<file path="src/rtl/trap_event_logger_if.sv">
// rtl/trap_event_logger_if.sv - event capture and byte stream bundle for trap_event_logger
interface trap_event_logger_if #(
  parameter int XLEN    = 32,
  parameter int CAUSE_W = 4
);
  logic               ev_valid;
  logic [CAUSE_W-1:0] ev_cause;
  logic [31:0]        ev_instr;
  logic [XLEN-1:0]    ev_pc;
  logic [7:0]         tx_data;
  logic               tx_valid;
  logic               tx_ready;

  modport master (
    output ev_valid, ev_cause, ev_instr, ev_pc, tx_ready,
    input  tx_data, tx_valid
  );

  modport slave (
    input  ev_valid, ev_cause, ev_instr, ev_pc, tx_ready,
    output tx_data, tx_valid
  );
endinterface

</file>
<file path="src/rtl/trap_event_logger.sv">
// rtl/trap_event_logger.sv - trap/error event FIFO rendered as ASCII lines on a byte stream
module trap_event_logger #(
  parameter int XLEN    = 32,
  parameter int DEPTH   = 4,
  parameter int CAUSE_W = 4,
  parameter int ONESHOT = 0
) (
  input  logic                   clk,
  input  logic                   rst,
  trap_event_logger_if.slave     bus,
  output logic                   busy,
  output logic [$clog2(DEPTH):0] level,
  output logic [15:0]            drop_cnt
);
  localparam int AW       = $clog2(DEPTH);
  localparam int CW       = AW + 1;
  localparam int N        = XLEN / 4;
  localparam int EVT_LEN  = 25 + N;
  localparam int DROP_LEN = 10;

  typedef enum logic [2:0] {
    S_IDLE,
    S_LOAD,
    S_SEND_EVT,
    S_LOAD_DROP,
    S_SEND_DROP
  } state_t;

  function automatic logic [7:0] hex_ascii(input logic [3:0] nib);
    if (nib < 4'd10) return 8'h30 + {4'h0, nib};
    else             return 8'h37 + {4'h0, nib};
  endfunction

  state_t r_state;
  state_t w_state_nxt;

  logic [CAUSE_W-1:0] r_mem_cause [DEPTH];
  logic [31:0]        r_mem_instr [DEPTH];
  logic [XLEN-1:0]    r_mem_pc    [DEPTH];
  logic [AW-1:0]      r_wr_ptr;
  logic [AW-1:0]      r_rd_ptr;
  logic [CW-1:0]      r_count;

  logic [7:0]         r_line_cause;
  logic [31:0]        r_line_instr;
  logic [XLEN-1:0]    r_line_pc;
  logic [15:0]        r_line_drop;
  logic [5:0]         r_idx;

  logic [7:0]         r_tx_data;
  logic               r_tx_valid;
  logic               r_busy;
  logic [15:0]        r_drop_cnt;
  logic               r_taken;

  logic               w_hs;
  logic               w_last_evt;
  logic               w_last_drop;
  logic               w_pop;
  logic               w_full;
  logic               w_ev_en;
  logic               w_push;
  logic               w_drop;
  logic [CW-1:0]      w_count_nxt;
  int                 w_nidx;
  logic [7:0]         w_byte;

  assign w_hs        = r_tx_valid && bus.tx_ready;
  assign w_last_evt  = (int'(r_idx) == EVT_LEN - 1);
  assign w_last_drop = (int'(r_idx) == DROP_LEN - 1);
  assign w_pop       = (r_state == S_SEND_EVT) && w_hs && w_last_evt;
  assign w_full      = (r_count == CW'(DEPTH));
  // In one-shot mode everything after the first accepted event is ignored, not counted.
  assign w_ev_en     = bus.ev_valid && !((ONESHOT != 0) && r_taken);
  // A pop in the same cycle frees a slot, so a push against a full FIFO still lands.
  assign w_push      = w_ev_en && (!w_full || w_pop);
  assign w_drop      = w_ev_en && w_full && !w_pop;
  assign w_count_nxt = r_count + CW'(w_push) - CW'(w_pop);

  assign bus.tx_data  = r_tx_data;
  assign bus.tx_valid = r_tx_valid;
  assign busy         = r_busy;
  assign level        = r_count;
  assign drop_cnt     = r_drop_cnt;

  // State register.
  always_ff @(posedge clk or negedge rst) begin
    if (!rst) r_state <= S_IDLE;
    else      r_state <= w_state_nxt;
  end

  // Next-state: an event being pushed while idle starts a line immediately; events beat drops.
  always_comb begin
    w_state_nxt = r_state;
    case (r_state)
      S_IDLE: begin
        if (r_count != '0 || w_push)   w_state_nxt = S_LOAD;
        else if (r_drop_cnt != 16'h0)  w_state_nxt = S_LOAD_DROP;
      end
      S_LOAD:      w_state_nxt = S_SEND_EVT;
      S_SEND_EVT:  if (w_pop) w_state_nxt = S_IDLE;
      S_LOAD_DROP: w_state_nxt = S_SEND_DROP;
      S_SEND_DROP: if (w_hs && w_last_drop) w_state_nxt = S_IDLE;
      default:     w_state_nxt = S_IDLE;
    endcase
  end

  // Render the byte that follows the one currently on the stream.
  always_comb begin
    w_nidx = int'(r_idx) + 1;
    w_byte = 8'h00;
    if (r_state == S_SEND_DROP) begin
      if      (w_nidx == 0) w_byte = "D";
      else if (w_nidx == 1) w_byte = "=";
      else if (w_nidx == 2) w_byte = "0";
      else if (w_nidx == 3) w_byte = "x";
      else if (w_nidx <= 7) w_byte = hex_ascii(4'(r_line_drop >> (4 * (7 - w_nidx))));
      else if (w_nidx == 8) w_byte = 8'h0D;
      else                  w_byte = 8'h0A;
    end else begin
      if      (w_nidx == 0)      w_byte = "E";
      else if (w_nidx == 1)      w_byte = "=";
      else if (w_nidx <= 3)      w_byte = hex_ascii(4'(r_line_cause >> (4 * (3 - w_nidx))));
      else if (w_nidx == 4)      w_byte = " ";
      else if (w_nidx == 5)      w_byte = "I";
      else if (w_nidx == 6)      w_byte = "=";
      else if (w_nidx == 7)      w_byte = "0";
      else if (w_nidx == 8)      w_byte = "x";
      else if (w_nidx <= 16)     w_byte = hex_ascii(4'(r_line_instr >> (4 * (16 - w_nidx))));
      else if (w_nidx == 17)     w_byte = " ";
      else if (w_nidx == 18)     w_byte = "P";
      else if (w_nidx == 19)     w_byte = "C";
      else if (w_nidx == 20)     w_byte = "=";
      else if (w_nidx == 21)     w_byte = "0";
      else if (w_nidx == 22)     w_byte = "x";
      else if (w_nidx <= 22 + N) w_byte = hex_ascii(4'(r_line_pc >> (4 * (22 + N - w_nidx))));
      else if (w_nidx == 23 + N) w_byte = 8'h0D;
      else                       w_byte = 8'h0A;
    end
  end

  // FIFO storage; contents need no reset since occupancy is tracked separately.
  always_ff @(posedge clk) begin
    if (w_push) begin
      r_mem_cause[r_wr_ptr] <= bus.ev_cause;
      r_mem_instr[r_wr_ptr] <= bus.ev_instr;
      r_mem_pc[r_wr_ptr]    <= bus.ev_pc;
    end
  end

  // FIFO bookkeeping, drop accounting, line register and byte stream outputs.
  always_ff @(posedge clk or negedge rst) begin
    if (!rst) begin
      r_wr_ptr     <= '0;
      r_rd_ptr     <= '0;
      r_count      <= '0;
      r_taken      <= 1'b0;
      r_drop_cnt   <= 16'h0;
      r_busy       <= 1'b0;
      r_line_cause <= 8'h0;
      r_line_instr <= 32'h0;
      r_line_pc    <= '0;
      r_line_drop  <= 16'h0;
      r_idx        <= 6'd0;
      r_tx_valid   <= 1'b0;
      r_tx_data    <= 8'h00;
    end else begin
      if (w_push) r_wr_ptr <= r_wr_ptr + 1'b1;
      if (w_pop)  r_rd_ptr <= r_rd_ptr + 1'b1;
      r_count <= w_count_nxt;
      if (w_push) r_taken <= 1'b1;

      // Snapshot-and-clear wins over a simultaneous drop, which then restarts the count at 1.
      if (r_state == S_LOAD_DROP)
        r_drop_cnt <= w_drop ? 16'h1 : 16'h0;
      else if (w_drop && r_drop_cnt != 16'hFFFF)
        r_drop_cnt <= r_drop_cnt + 16'd1;

      r_busy <= (w_count_nxt != '0) || (w_state_nxt != S_IDLE);

      case (r_state)
        S_LOAD: begin
          r_line_cause <= 8'(r_mem_cause[r_rd_ptr]);
          r_line_instr <= r_mem_instr[r_rd_ptr];
          r_line_pc    <= r_mem_pc[r_rd_ptr];
          r_idx        <= 6'd0;
          r_tx_valid   <= 1'b1;
          r_tx_data    <= "E";
        end
        S_LOAD_DROP: begin
          r_line_drop <= r_drop_cnt;
          r_idx       <= 6'd0;
          r_tx_valid  <= 1'b1;
          r_tx_data   <= "D";
        end
        S_SEND_EVT, S_SEND_DROP: begin
          if (w_hs) begin
            if ((r_state == S_SEND_EVT && w_last_evt) || (r_state == S_SEND_DROP && w_last_drop)) begin
              r_tx_valid <= 1'b0;
              r_tx_data  <= 8'h00;
            end else begin
              r_idx     <= r_idx + 6'd1;
              r_tx_data <= w_byte;
            end
          end
        end
        default: ;
      endcase
    end
  end
endmodule

</file>
<file path="src/flat_wrapper.sv">
// flat-port wrapper written by rule: the top's interface ports become plain ports
module trap_event_logger_flat 
#(
  parameter int XLEN    = 32,
  parameter int DEPTH   = 4,
  parameter int CAUSE_W = 4,
  parameter int ONESHOT = 0
)
  (clk, rst, busy, level, drop_cnt, bus_ev_valid, bus_ev_cause, bus_ev_instr, bus_ev_pc, bus_tx_ready, bus_tx_data, bus_tx_valid);
  trap_event_logger_if #(.XLEN(XLEN), .CAUSE_W(CAUSE_W)) bus_i ();
  input  logic clk;
  input  logic rst;
  output logic busy;
  output logic [$clog2(DEPTH):0] level;
  output logic [15:0] drop_cnt;
  input wire logic [$bits(bus_i.ev_valid)-1:0] bus_ev_valid;
  input wire logic [$bits(bus_i.ev_cause)-1:0] bus_ev_cause;
  input wire logic [$bits(bus_i.ev_instr)-1:0] bus_ev_instr;
  input wire logic [$bits(bus_i.ev_pc)-1:0] bus_ev_pc;
  input wire logic [$bits(bus_i.tx_ready)-1:0] bus_tx_ready;
  output wire logic [$bits(bus_i.tx_data)-1:0] bus_tx_data;
  output wire logic [$bits(bus_i.tx_valid)-1:0] bus_tx_valid;
  assign bus_i.ev_valid = bus_ev_valid;
  assign bus_i.ev_cause = bus_ev_cause;
  assign bus_i.ev_instr = bus_ev_instr;
  assign bus_i.ev_pc = bus_ev_pc;
  assign bus_i.tx_ready = bus_tx_ready;
  assign bus_tx_data = bus_i.tx_data;
  assign bus_tx_valid = bus_i.tx_valid;
  trap_event_logger #(.XLEN(XLEN), .DEPTH(DEPTH), .CAUSE_W(CAUSE_W), .ONESHOT(ONESHOT)) u_core (.clk(clk), .rst(rst), .bus(bus_i), .busy(busy), .level(level), .drop_cnt(drop_cnt));
endmodule
</file>
<file path="config.mk">
export PLATFORM = ihp-sg13g2
export DESIGN_NAME = trap_event_logger_flat
export DESIGN_NICKNAME = d
export VERILOG_FILES = /design/src/rtl/trap_event_logger_if.sv /design/src/rtl/trap_event_logger.sv /design/src/flat_wrapper.sv
export SDC_FILE = /design/constraint.sdc
export NUM_CORES = 1
export LEC_CHECK = 0
export ABC_CLOCK_PERIOD_IN_PS = 1600
export BUFFER_PORTS_ARGS = -buffer_cell sg13g2_buf_2
export CORE_MARGIN = 25
export CORE_UTILIZATION = 40
export CTS_CLUSTER_SIZE = 8
export DETAILED_ROUTE_END_ITERATION = 6
export GPL_TIMING_DRIVEN = 1
export PLACE_DENSITY_LB_ADDON = 0.25
export SYNTH_ARGS = -nofsm -noshare
export SYNTH_HDL_FRONTEND = slang
export SYNTH_SLANG_ARGS = --single-unit
export TNS_END_PERCENT = 50
</file>
<file path="constraint.sdc">
create_clock -name clk -period 1.6 [get_ports clk]
set_input_delay 0.24 -clock clk [delete_from_list [all_inputs] [get_ports clk]]
set_output_delay 0.24 -clock clk [all_outputs]
set_load 0.005 [all_outputs]
</file>
==> results of run 1 <==
power by group through the flow:
stage                     clock network (mW)  registers (mW)  logic, mW
after floorplan                            0            20.8       6.59
after global placement                     0            21.4       8.19
after detailed placement                   0            21.5       8.29
after CTS                               9.03            21.4       8.41
after global routing                    9.40            21.8       9.35
final                                   8.92            21.4       8.61
final cells by class:
type                       instances  area share
tie                              273      0.0477
sequential                       397       0.469
multi-input combinational        809       0.320
inverter                          28     0.00376
clock buffer                      66      0.0716
timing repair buffer             330      0.0880
worst register-to-register path: cells and delay by family (launching register included):
family                 cells  stage delay [ps]
AOI/OAI and AO/OA          4              460
buffers and inverters      4              400
and+or+nand+nor            3              370
DFF                        1              200
registers in the layout, indices dropped and copies added (netlist names), 2 cells and up:
register	cells
u_core.r_mem_instr	128
u_core.r_line_instr	32
u_core.r_idx	6
u_core.r_mem_pc	128
u_core.r_wr_ptr	2
u_core.r_state	3
u_core.r_line_drop	16
u_core.r_line_cause	4
u_core.r_rd_ptr	2
u_core.bus.tx_data	7
u_core.level	3
u_core.drop_cnt	16
u_core.r_line_pc	32
u_core.r_mem_cause	16
metrics by stage:
| stage | power [mW] | area, um2 |
|---|---|---|
| 5_1_grt | 40.5 | 41500 |
| 6_report | 38.9 | 41500 |
| 4_1_cts | 38.9 | 41000 |
| 3_3_place_gp | 29.6 | 37900 |
| 2_1_floorplan | 27.4 | 36300 |
| 3_5_place_dp | 29.8 | 37900 |
worst max-delay path by stage:
stage	slack [ps]	from	to
2_1_floorplan	20	u_core.r_state[1]	u_core.r_mem_instr[1][15]
3_3_place_gp	-130	u_core.r_idx[1]	u_core.bus.tx_data[4]
3_5_place_dp	-130	u_core.r_idx[1]	u_core.bus.tx_data[4]
4_1_cts	-20	u_core.r_idx[2]	u_core.r_mem_instr[3][18]
5_1_grt	-30	u_core.r_idx[1]	u_core.bus.tx_data[4]
6_report	40	u_core.r_idx[1]	u_core.bus.tx_data[4]
kinds of logic after synthesis:
kind of cell,after synthesis
AOI/OAI and AO/OA,114
xor gates and xnor gates,25
buffers and inverters,159
DFF,397
muxes,446
other,2
and+or+nand+nor,224
layer usage:
layer	vias up	global-route usage	routed length, um
Metal1	6146	-	-
Metal2	5362	0.166	33000
Metal3	159	0.114	28400
Metal4	5	0.000217	797
Metal5	-	0	50
cells in the final DEF (no fill, tap or decap), types with 26 or more instances in the layout:
cell type,Yosys,final
buf_8,7,38
buf_2,20,142
tiehi,1,272
o21ai_1,60,60
buf_1,73,122
mux2_1,368,368
nor2_1,40,40
mux4_1,78,78
dfrbpq_1,397,395
nand2_1,51,49
buf_16,6,71
inv_1,26,26
what timing repair did:
item	in CTS	in global routing
gates cloned	0	0
endpoints found under the setup margin	137	295
setup buffers	6	17
pin swaps	5	22
gates resized for setup	11	63
hold buffers	0	0
==> summary.md, run 1 <==
| Metric | Value |
|---|---|
| Antenna viol nets, final | 0 |
| R2R cell count | 11 |
| Net Sw Frac | 0.197 |
| Critical path arrival | 1730 ps |
| Share of layout cells above drive strength 1 | 0.158 |
| Antenna violations before repair | 0 |
| Final worst slack | 38.2 ps |
| CTS tree | built |
| Worst hold path class | in -> reg |
| Slew @ Worst Pin | 337 ps |
| CP Launch Type | flip-flop |
| CTS H-tree depth | 3 |
| Clock skew | 12.2 ps |
| Area of the die | 0.118 mm2 |
| # rows | 77 |
| Post-place setup slack | -134 ps |
| Synth top area cells | dfrbpq_1, mux2_1, mux4_1, o21ai_1, buf_1 |
| CP max stage delay | 200 ps |
| Largest net degree at the start of global routing | 9 |
| Worst path cell trace | buf_8 -> buf_8 -> nor2b_2 -> buf_1 -> nand3b_1 -> and4_1 -> a22oi_1 -> o21ai_1 -> buf_2 -> o21ai_1 -> a21o_1 |
| Max-fanout violation count | 0 |
| Core box area | 0.0851 mm2 |
| Largest fanout on the critical path | 7 |
| TritonCTS Buffers | 59 |
| YS warnings | 1 |
| Detailed Routing Iterations Pass 1 | 4 |
| Slowest stage cell, crit path | dfrbpq_1 |
| Hold Violations, Final | 0 |
| Register area | 0.0195 mm2 |
| Clock share of power | 0.229 |
| Max-Cap Viols | 0 |
| Worst hold start | bus_ev_pc[7] |
| CP required | 1760 ps |
| Starting Density | 0.403 |
| GRT Overall Usage | 0.0689 |
| Final setup fails | 0 |
| Largest area contributor in the netlist | dfrbpq_1 |
| Internal power | 31.2 mW |
| Utilization after layout | 0.488 |
| Area of the multi-input gates | 0.0133 mm2 |
| Worst R2R Setup Slack | 40 ps |
| Main combinational cell family by area after synthesis | multiplexers |
| Initial detailed-routing violation count | 517 |
| Crit path time final | 1560 ps |
| # diodes | 0 |
| Mapped Area | 0.0343 mm2 |
| Via count | 11,700 |
| Post-Route Setup TNS | 0 ps |
| DR vias/cell | 6.13 |
| Finished Layout Cells | 1,903 |
| First-pass GRT wire length | 94,600 um |
| # Taps | 0 |
| Fin crit share | 0.976 |
| Synth top cells by count | dfrbpq_1, mux2_1, mux4_1, buf_1, o21ai_1 |
| WS Path Type | reg -> reg |
| Flops & latches, synth | 397 |
| RSZ-0062 raised after global routing | true |
| Worst-Skew Late Latency | 290 ps |
| Routed len/inst | 32.7 um |
| I/O pin total | 101 |
| CP delay by family, top | compound AO/OA/AOI/OAI gates |
| Psw | 7.66 mW |
| Hold endpoint | u_core.r_mem_pc[2][7] |
| # port buffers | 99 |
| Layout fillers | 4,576 |
| Final HPWL DP | 47,100 um |
| Clock sink count | 397 |
| Placer Congestion | 0.491 |
| FMAX | 640 MHz |
| Leakage | 3050 nW |
| Slew Viols, Final | 0 |
| Vias in the first global route | 12,800 |
| Worst-path clk slew | 30 ps |
| Worst R2R End | u_core.bus.tx_data[4] |
| Count leader, synth | dfrbpq_1 |
| CTS max path bufs | 3 |
| Cells after DPL | 1,815 |
| Critical R2R Launch | u_core.r_idx[1] |
| Worst path depth | 11 |
| Final wirelength | 62,300 um |
| WHS | 171 ps |
| Register share of total power | 0.549 |
| Post-synthesis xor/xnor area fraction | 0.0106 |
| Cell variety after synth | 38 |
| Setup crit end kind | flip-flop |
| Complex-gate fraction of the synthesized area | 0.0338 |
| Hold Path Cell Cnt | 2 |
| Power Dens Cells | 937 mW/mm2 |
| Syn-to-layout area delta | 20.9% |
| DRC viols | 0 |
| Mux share of post-synthesis cell area | 0.281 |
| Grt total ovfl | 0 |
| Synth top area share | 0.567 |
| Buf/Inv on CP | 4 |
| Seq/Total Area, Yosys | 0.567 |
| Main synth FF type | dfrbpq_1 |
| Die width | 343 um |
| Outcome | completed |
| Comb power frac | 0.221 |
| Syn Area/Cell | 25.1 um2 |
| Peak supply drop | 11,500 uV |
| Root Driver | buf_16 |
| Relative slew slack | 0.865 |
| Simple-Gate Fraction of Synth Area | 0.0590 |
| Die Y | 343 um |
| Cells after synthesis | 1,367 |
| NumNets Final | 1,970 |
No activity file was read; power rests on OpenSTA's default activity.
==> run 2, diff against run 1 <==
PLACE_DENSITY = 0.67   (was default)
PLACE_DENSITY_LB_ADDON = default   (was 0.25)
SKIP_CTS_REPAIR_TIMING = 1   (was default)
==> run 2 against run 1 <==
Effect of this change: the flow now finishes with violations (setup timing); core utilization is 0.57 points higher; hold slack worse by 2.3 ps; cell area is 1.2% higher; combinational power is 2% higher; count of clock-buffer cells in the layout stayed put; wire length is 0.36% lower.
==> summary.md, run 2 (synthesized netlist as in run 1, its figures left out) <==
| Metric | Value |
|---|---|
| Post-Route Setup TNS | -99.9 ps (was 0 ps) |
| CTS max path bufs | 3 (unchanged) |
| Global Route Metal4 Usage | 0.000361 (was 0.000217) |
| Setup crit end kind | flip-flop (unchanged) |
| Failing checks | setup timing |
| GRT Overall Usage | 0.0682 (was 0.0689) |
| Initial detailed-routing violation count | 675 (was 517) |
| Power Dens Cells | 933 mW/mm2 (was 937 mW/mm2) |
| Peak supply drop | 8290 uV (was 11,500 uV) |
| DP Area | 0.0378 mm2 (was 0.0379 mm2) |
| Overall power | 39.2 mW (was 38.9 mW) |
| Die Y | 343 um (unchanged) |
| Vias in the first global route | 12,800 (about the same) |
| Leakage | 3050 nW (about the same) |
| Commonest non-fill, non-tap cells in the layout | dfrbpq_1, mux2_1, tiehi (unchanged) |
| Final wirelength | 62,000 um (was 62,300 um) |
| Worst R2R Setup Slack | -30 ps (was 40 ps) |
| Slew Viols, Final | 0 (unchanged) |
| Area of the multi-input gates | 0.0133 mm2 (about the same) |
| # diodes | 0 (unchanged) |
| Final HPWL DP | 47,100 um (about the same) |
| Share of layout cells above drive strength 1 | 0.157 (was 0.158) |
| CTS tree | built (unchanged) |
| Relative slew slack | 0.862 (was 0.865) |
| Worst-path clk slew | 30 ps (about the same) |
| Detailed Routing Iterations Pass 1 | 5 (was 4) |
| CTS H-tree depth | 3 (unchanged) |
| I/O pin total | 101 (unchanged) |
| CP Launch Type | flip-flop (unchanged) |
| Critical path arrival | 1770 ps (was 1730 ps) |
| Largest fanout on the critical path | 2 (was 7) |
| FMAX | 615 MHz (was 640 MHz) |
| # rows | 77 (unchanged) |
| # Taps | 0 (unchanged) |
| WS Path Type | reg -> reg (unchanged) |
| Grt total ovfl | 0 (unchanged) |
| Root Driver | buf_16 (unchanged) |
| Final worst slack | -25.8 ps (was 38.2 ps) |
| Max-fanout violation count | 0 (unchanged) |
| Grt Metal2 use | 0.167 (was 0.166) |
| Final setup fails | 6 (was 0) |
| Starting Density | 0.403 (unchanged) |
| Antenna violations before repair | 0 (unchanged) |
| Largest regs | u_core.r_mem_instr: 128 flops, u_core.r_mem_pc: 128 flops (unchanged) |
| Crit path time final | 1630 ps (was 1560 ps) |
| Clock sink count | 397 (unchanged) |
| Placer Congestion | 0.488 (was 0.491) |
| DR vias/cell | 6.21 (was 6.13) |
| Layout fillers | 4,455 (was 4,576) |
| Outcome | complete, but fails checks (was completed) |
| Clock skew | 11.4 ps (was 12.2 ps) |
| Core box area | 0.0851 mm2 (unchanged) |
| TritonCTS Buffers | 59 (unchanged) |
| DRC viols | 0 (unchanged) |
| Most common cell after layout, fill and taps aside | dfrbpq_1 (unchanged) |
| Register area | 0.0195 mm2 (about the same) |
| Routed len/inst | 32.8 um (was 32.7 um) |
| First-pass GRT wire length | 93,700 um (was 94,600 um) |
| GR Layer Usage Metal3 | 0.111 (was 0.114) |
| Area of the die | 0.118 mm2 (unchanged) |
| Design area | 0.0420 mm2 (was 0.0415 mm2) |
| Antenna viol nets, final | 0 (unchanged) |
| Hold Violations, Final | 0 (unchanged) |
| Worst hold path class | in -> reg (unchanged) |
| Syn-to-layout area delta | 22.3% (was 20.9%) |
| Via count | 11,700 (about the same) |
| Max-Cap Viols | 0 (unchanged) |
| # port buffers | 99 (unchanged) |
| Largest net degree at the start of global routing | 9 (unchanged) |
| Fin crit share | 1.02 (was 0.976) |
| Most Crowded Layer GR | Metal2 (unchanged) |
| NumNets Final | 1,956 (was 1,970) |
| Die width | 343 um (unchanged) |
| Worst-Skew Late Latency | 290 ps (about the same) |
| CP required | 1740 ps (was 1760 ps) |
| RSZ-0062 raised after global routing | true (unchanged) |
| Slew @ Worst Pin | 345 ps (was 337 ps) |
run 2: cell count changes in the layout (fill, tap and decap cells not counted), sizes merged:
cell and change:
buf -14
run 2: layout make-up:
class	count	share of cell area
clock buffer	66	0.0708
inverter	28	0.00385
multi-input combinational	809	0.316
sequential	397	0.463
tie	273	0.0472
timing repair buffer	316	0.0984
run 2: path summary, 6_finish.rpt:
kind,cells past startpoint,from,to
min reg2reg,2,u_core.r_line_drop[13],u_core.r_line_drop[13]
max in group asynchronous,3,rst,u_core.r_line_instr[1]
max,16,u_core.r_idx[4],u_core.bus.tx_data[2]
min in group asynchronous,1,rst,u_core.r_line_pc[4]
min,2,bus_ev_instr[14],u_core.r_mem_instr[3][14]
max reg2reg,16,u_core.r_idx[4],u_core.bus.tx_data[2]
run 2: per-layer routing:
| metal | vias up | wire length, um |
|---|---|---|
| Metal1 | 6111 | - |
| Metal2 | 5394 | 33000 |
| Metal3 | 216 | 27600 |
| Metal4 | 6 | 1370 |
| Metal5 | - | 21 |
run 2: worst max-delay path, stage by stage, from the launching register on:
cell and delay [ps]:
dfrbpq_2 180, nor3_2 110, buf_1 100, buf_1 80, buf_1 80, buf_1 70, buf_1 80, buf_1 70
buf_1 70, buf_1 60, buf_1 80, o21ai_1 50, o21ai_1 90, nand2_1 70, o21ai_1 50, a221oi_1 110
a221oi_1 140
run 2: where the power goes:
part	total [mW]	internal, mW	switching (mW)
Sequential	21.4	19.8	1.66
Combinational	8.80	5.76	3.04
Clock	8.93	5.94	2.98
run 2: metrics by stage:
stage,utilization,worst slack [ps],hold slack (ps),std cells
floorplan,-,19.4,260,1638
global placement,0.444,-97.8,287,1802
detailed placement,0.444,-87.8,287,1802
CTS,0.479,-121,111,1868
global route,0.494,-161,114,1889
finish,0.494,-25.8,169,1889
==> run 3, diff against run 2 <==
BUFFER_PORTS_ARGS = default   (was -buffer_cell sg13g2_buf_2)
CTS_BUF_LIST = sg13g2_buf_16   (was default)
DONT_BUFFER_PORTS = 1   (was default)
PLACE_DENSITY = 0.66   (was 0.67)
==> run 3 against run 2 <==
Effect of this change: the flow now finishes without violations; wire length fell by 1.3%; fmax rose by 2.0%; via count fell by 3.1%; hold slack got worse by 90 ps; flip-flop and latch count did not move; critical path depth fell by 5; cell area fell by 1.9%; power fell by 0.26%; largest cell class unchanged; largest power group unchanged.
==> summary.md, run 3 (synthesized netlist as in run 1, its figures left out) <==
| Metric | Value |
|---|---|
| Outcome | completed (was complete, but fails checks) |
| Die width | 343 um (unchanged) |
| Psw | 7.62 mW (was 7.68 mW) |
| Fin crit share | 0.997 (was 1.02) |
| Net Sw Frac | 0.195 (was 0.196) |
| # rows | 77 (unchanged) |
| Vias in the first global route | 12,300 (was 12,800) |
| DP Area | 0.0371 mm2 (was 0.0378 mm2) |
| Grt total ovfl | 0 (unchanged) |
| GRT Overall Usage | 0.0672 (was 0.0682) |
| Clock skew | 6.58 ps (was 11.4 ps) |
| Root Driver | buf_16 (unchanged) |
| Worst R2R Setup Slack | 5 ps (was -30 ps) |
| Via count | 11,400 (was 11,700) |
| Largest fanout on the critical path | 6 (was 2) |
| TritonCTS Buffers | 59 (unchanged) |
| Area of the multi-input gates | 0.0133 mm2 (about the same) |
| Internal power | 31.4 mW (was 31.5 mW) |
| CP required | 1760 ps (was 1740 ps) |
| NumNets Final | 1,859 (was 1,956) |
| Slew @ Worst Pin | 321 ps (was 345 ps) |
| Largest regs | u_core.r_mem_instr: 128 flops, u_core.r_mem_pc: 128 flops (unchanged) |
| Layout fillers | 4,507 (was 4,455) |
| Final worst slack | 5.42 ps (was -25.8 ps) |
| Antenna viol nets, final | 0 (unchanged) |
| Clock share of power | 0.228 (about the same) |
| RSZ-0062 raised after global routing | true (unchanged) |
| Antenna violations before repair | 0 (unchanged) |
| FMAX | 627 MHz (was 615 MHz) |
| Post-place setup slack | -60.2 ps (was -87.8 ps) |
| Hold Violations, Final | 0 (unchanged) |
| # diodes | 0 (unchanged) |
| Crit path time final | 1590 ps (was 1630 ps) |
| Max-Cap Viols | 0 (unchanged) |
| Detailed-routed wire length on Metal3 | 27,200 um (was 27,600 um) |
| Detailed Routing Iterations Pass 1 | 4 (was 5) |
| Die Y | 343 um (unchanged) |
| R2R cell count | 11 (was 16) |
| Syn-to-layout area delta | 20.0% (was 22.3%) |
| Peak supply drop | 13,500 uV (was 8290 uV) |
| Worst R2R End | u_core.r_mem_cause[1][3] (was u_core.bus.tx_data[2]) |
| Worst path cell trace | nor3_2 -> nand3_1 -> buf_4 -> nor2_2 -> o21ai_1 -> buf_4 -> or3_2 -> buf_1 -> buf_1 -> buf_1 -> mux2_1 (was nor3_2 -> buf_1 -> buf_1 -> buf_1 -> buf_1 -> buf_1 -> buf_1 -> buf_1 -> buf_1 -> buf_1 -> o21ai_1 -> o21ai_1 -> nand2_1 -> o21ai_1 -> a221oi_1 -> a221oi_1) |
| Worst hold path class | in -> async (was in -> reg) |
| Max-fanout violation count | 0 (unchanged) |
| Initial detailed-routing violation count | 571 (was 675) |
| CP Launch Type | flip-flop (unchanged) |
| CP max stage delay | 260 ps (was 180 ps) |
| Critical R2R Launch | u_core.r_idx[4] (unchanged) |
| Slew Viols, Final | 0 (unchanged) |
| Routed len/inst | 34.2 um (was 32.8 um) |
| Worst-Skew Late Latency | 290 ps (about the same) |
| Core box area | 0.0851 mm2 (unchanged) |
| # port buffers | 0 (was 99) |
| DR vias/cell | 6.34 (was 6.21) |
| Wire length on Metal4 | 1170 um (was 1370 um) |
| Register share of total power | 0.549 (was 0.547) |
| Final HPWL DP | 45,400 um (was 47,100 um) |
| Most common cell after layout, fill and taps aside | dfrbpq_1 (unchanged) |
| WHS | 79.0 ps (was 169 ps) |
| Critical path arrival | 1760 ps (was 1770 ps) |
| First-pass GRT wire length | 91,700 um (was 93,700 um) |
| Comb power frac | 0.224 (was 0.225) |
| Share of layout cells above drive strength 1 | 0.109 (was 0.157) |
| CTS tree | built (unchanged) |
| Utilization after layout | 0.484 (was 0.494) |
| Placer Congestion | 0.490 (was 0.488) |
| Top cell by count, worst path | buf_1 (unchanged) |
| WL Metal2 | 32,900 um (was 33,000 um) |
| Register area | 0.0195 mm2 (unchanged) |
| Worst-path clk slew | 20 ps (was 30 ps) |
| Final wirelength | 61,200 um (was 62,000 um) |
| Leakage | 3090 nW (was 3050 nW) |
| Setup crit end kind | flip-flop (unchanged) |
| Clock sink count | 397 (unchanged) |
| DRC viols | 0 (unchanged) |
| Commonest non-fill, non-tap cells in the layout | dfrbpq_1, mux2_1, tiehi (unchanged) |
| CTS H-tree depth | 3 (unchanged) |
| I/O pin total | 101 (unchanged) |
| Final setup fails | 0 (was 6) |
| Slowest stage cell, crit path | or3_2 (was dfrbpq_2) |
| Relative slew slack | 0.872 (was 0.862) |
| # Taps | 0 (unchanged) |
| WS Path Type | reg -> reg (unchanged) |
| Area of the die | 0.118 mm2 (unchanged) |
| Design area | 0.0412 mm2 (was 0.0420 mm2) |
| Largest net degree at the start of global routing | 126 (was 9) |
| Power Dens Cells | 948 mW/mm2 (was 933 mW/mm2) |
| Starting Density | 0.403 (unchanged) |
| CTS max path bufs | 3 (unchanged) |
## run 3: metrics by stage
stage / setup TNS (ps) / total power [mW] / cells
2_1_floorplan: 0 / 27.4 / 1638
3_3_place_gp: -124 / 29.4 / 1693
3_5_place_dp: -2950 / 29.7 / 1693
4_1_cts: -6290 / 38.7 / 1759
5_1_grt: -7320 / 40.6 / 1792
6_report: 0 / 39.1 / 1792
## run 3: worst max path at each step
stage                       from                   endpoint  slack (ps)  depth (start not counted)
2_1_floorplan  u_core.r_state[1]  u_core.r_mem_instr[1][15]          20                         12
3_3_place_gp     u_core.r_idx[2]     u_core.r_mem_pc[1][23]         -10                         10
3_5_place_dp     u_core.r_idx[2]  u_core.r_mem_instr[3][16]         -60                         11
4_1_cts          u_core.r_idx[2]  u_core.r_mem_instr[3][16]         -80                         11
5_1_grt          u_core.r_idx[2]   u_core.r_mem_cause[1][3]         -80                         11
6_report         u_core.r_idx[4]   u_core.r_mem_cause[1][3]           5                         11
## run 3: routing by layer
metal	part of all wire	track usage	up-vias
Metal1	-	-	5914
Metal2	0.54	0.163	5251
Metal3	0.44	0.110	195
Metal4	0.019	0.00101	0
Metal5	0	0	-
## run 3: cell type report
type	instances	area share
clock inverters	1	0.000264
inverters	28	0.00392
multi-input cells	809	0.322
clock buffers	65	0.0716
flip-flops and latches	397	0.472
repair buffers	219	0.0815
tie cells	273	0.0481
## run 3: power by group through the flow
| stage | Clock, mW | Sequential [mW] | Combinational [mW] |
|---|---|---|---|
| detailed placement | 0 | 21.6 | 8.09 |
| global placement | 0 | 21.5 | 7.96 |
| floorplan | 0 | 20.8 | 6.59 |
| global route | 9.37 | 21.8 | 9.44 |
| CTS | 9.00 | 21.5 | 8.17 |
| finish | 8.90 | 21.4 | 8.74 |
## run 3: worst max-delay path: cells and delay by family (launching register included)
kind                   cells  cell delay (ps)
flip-flops                 1              190
AND/OR/NAND/NOR            4              570
multiplexers               1              140
buffers and inverters      5              500
AO/OA/AOI/OAI              1               70
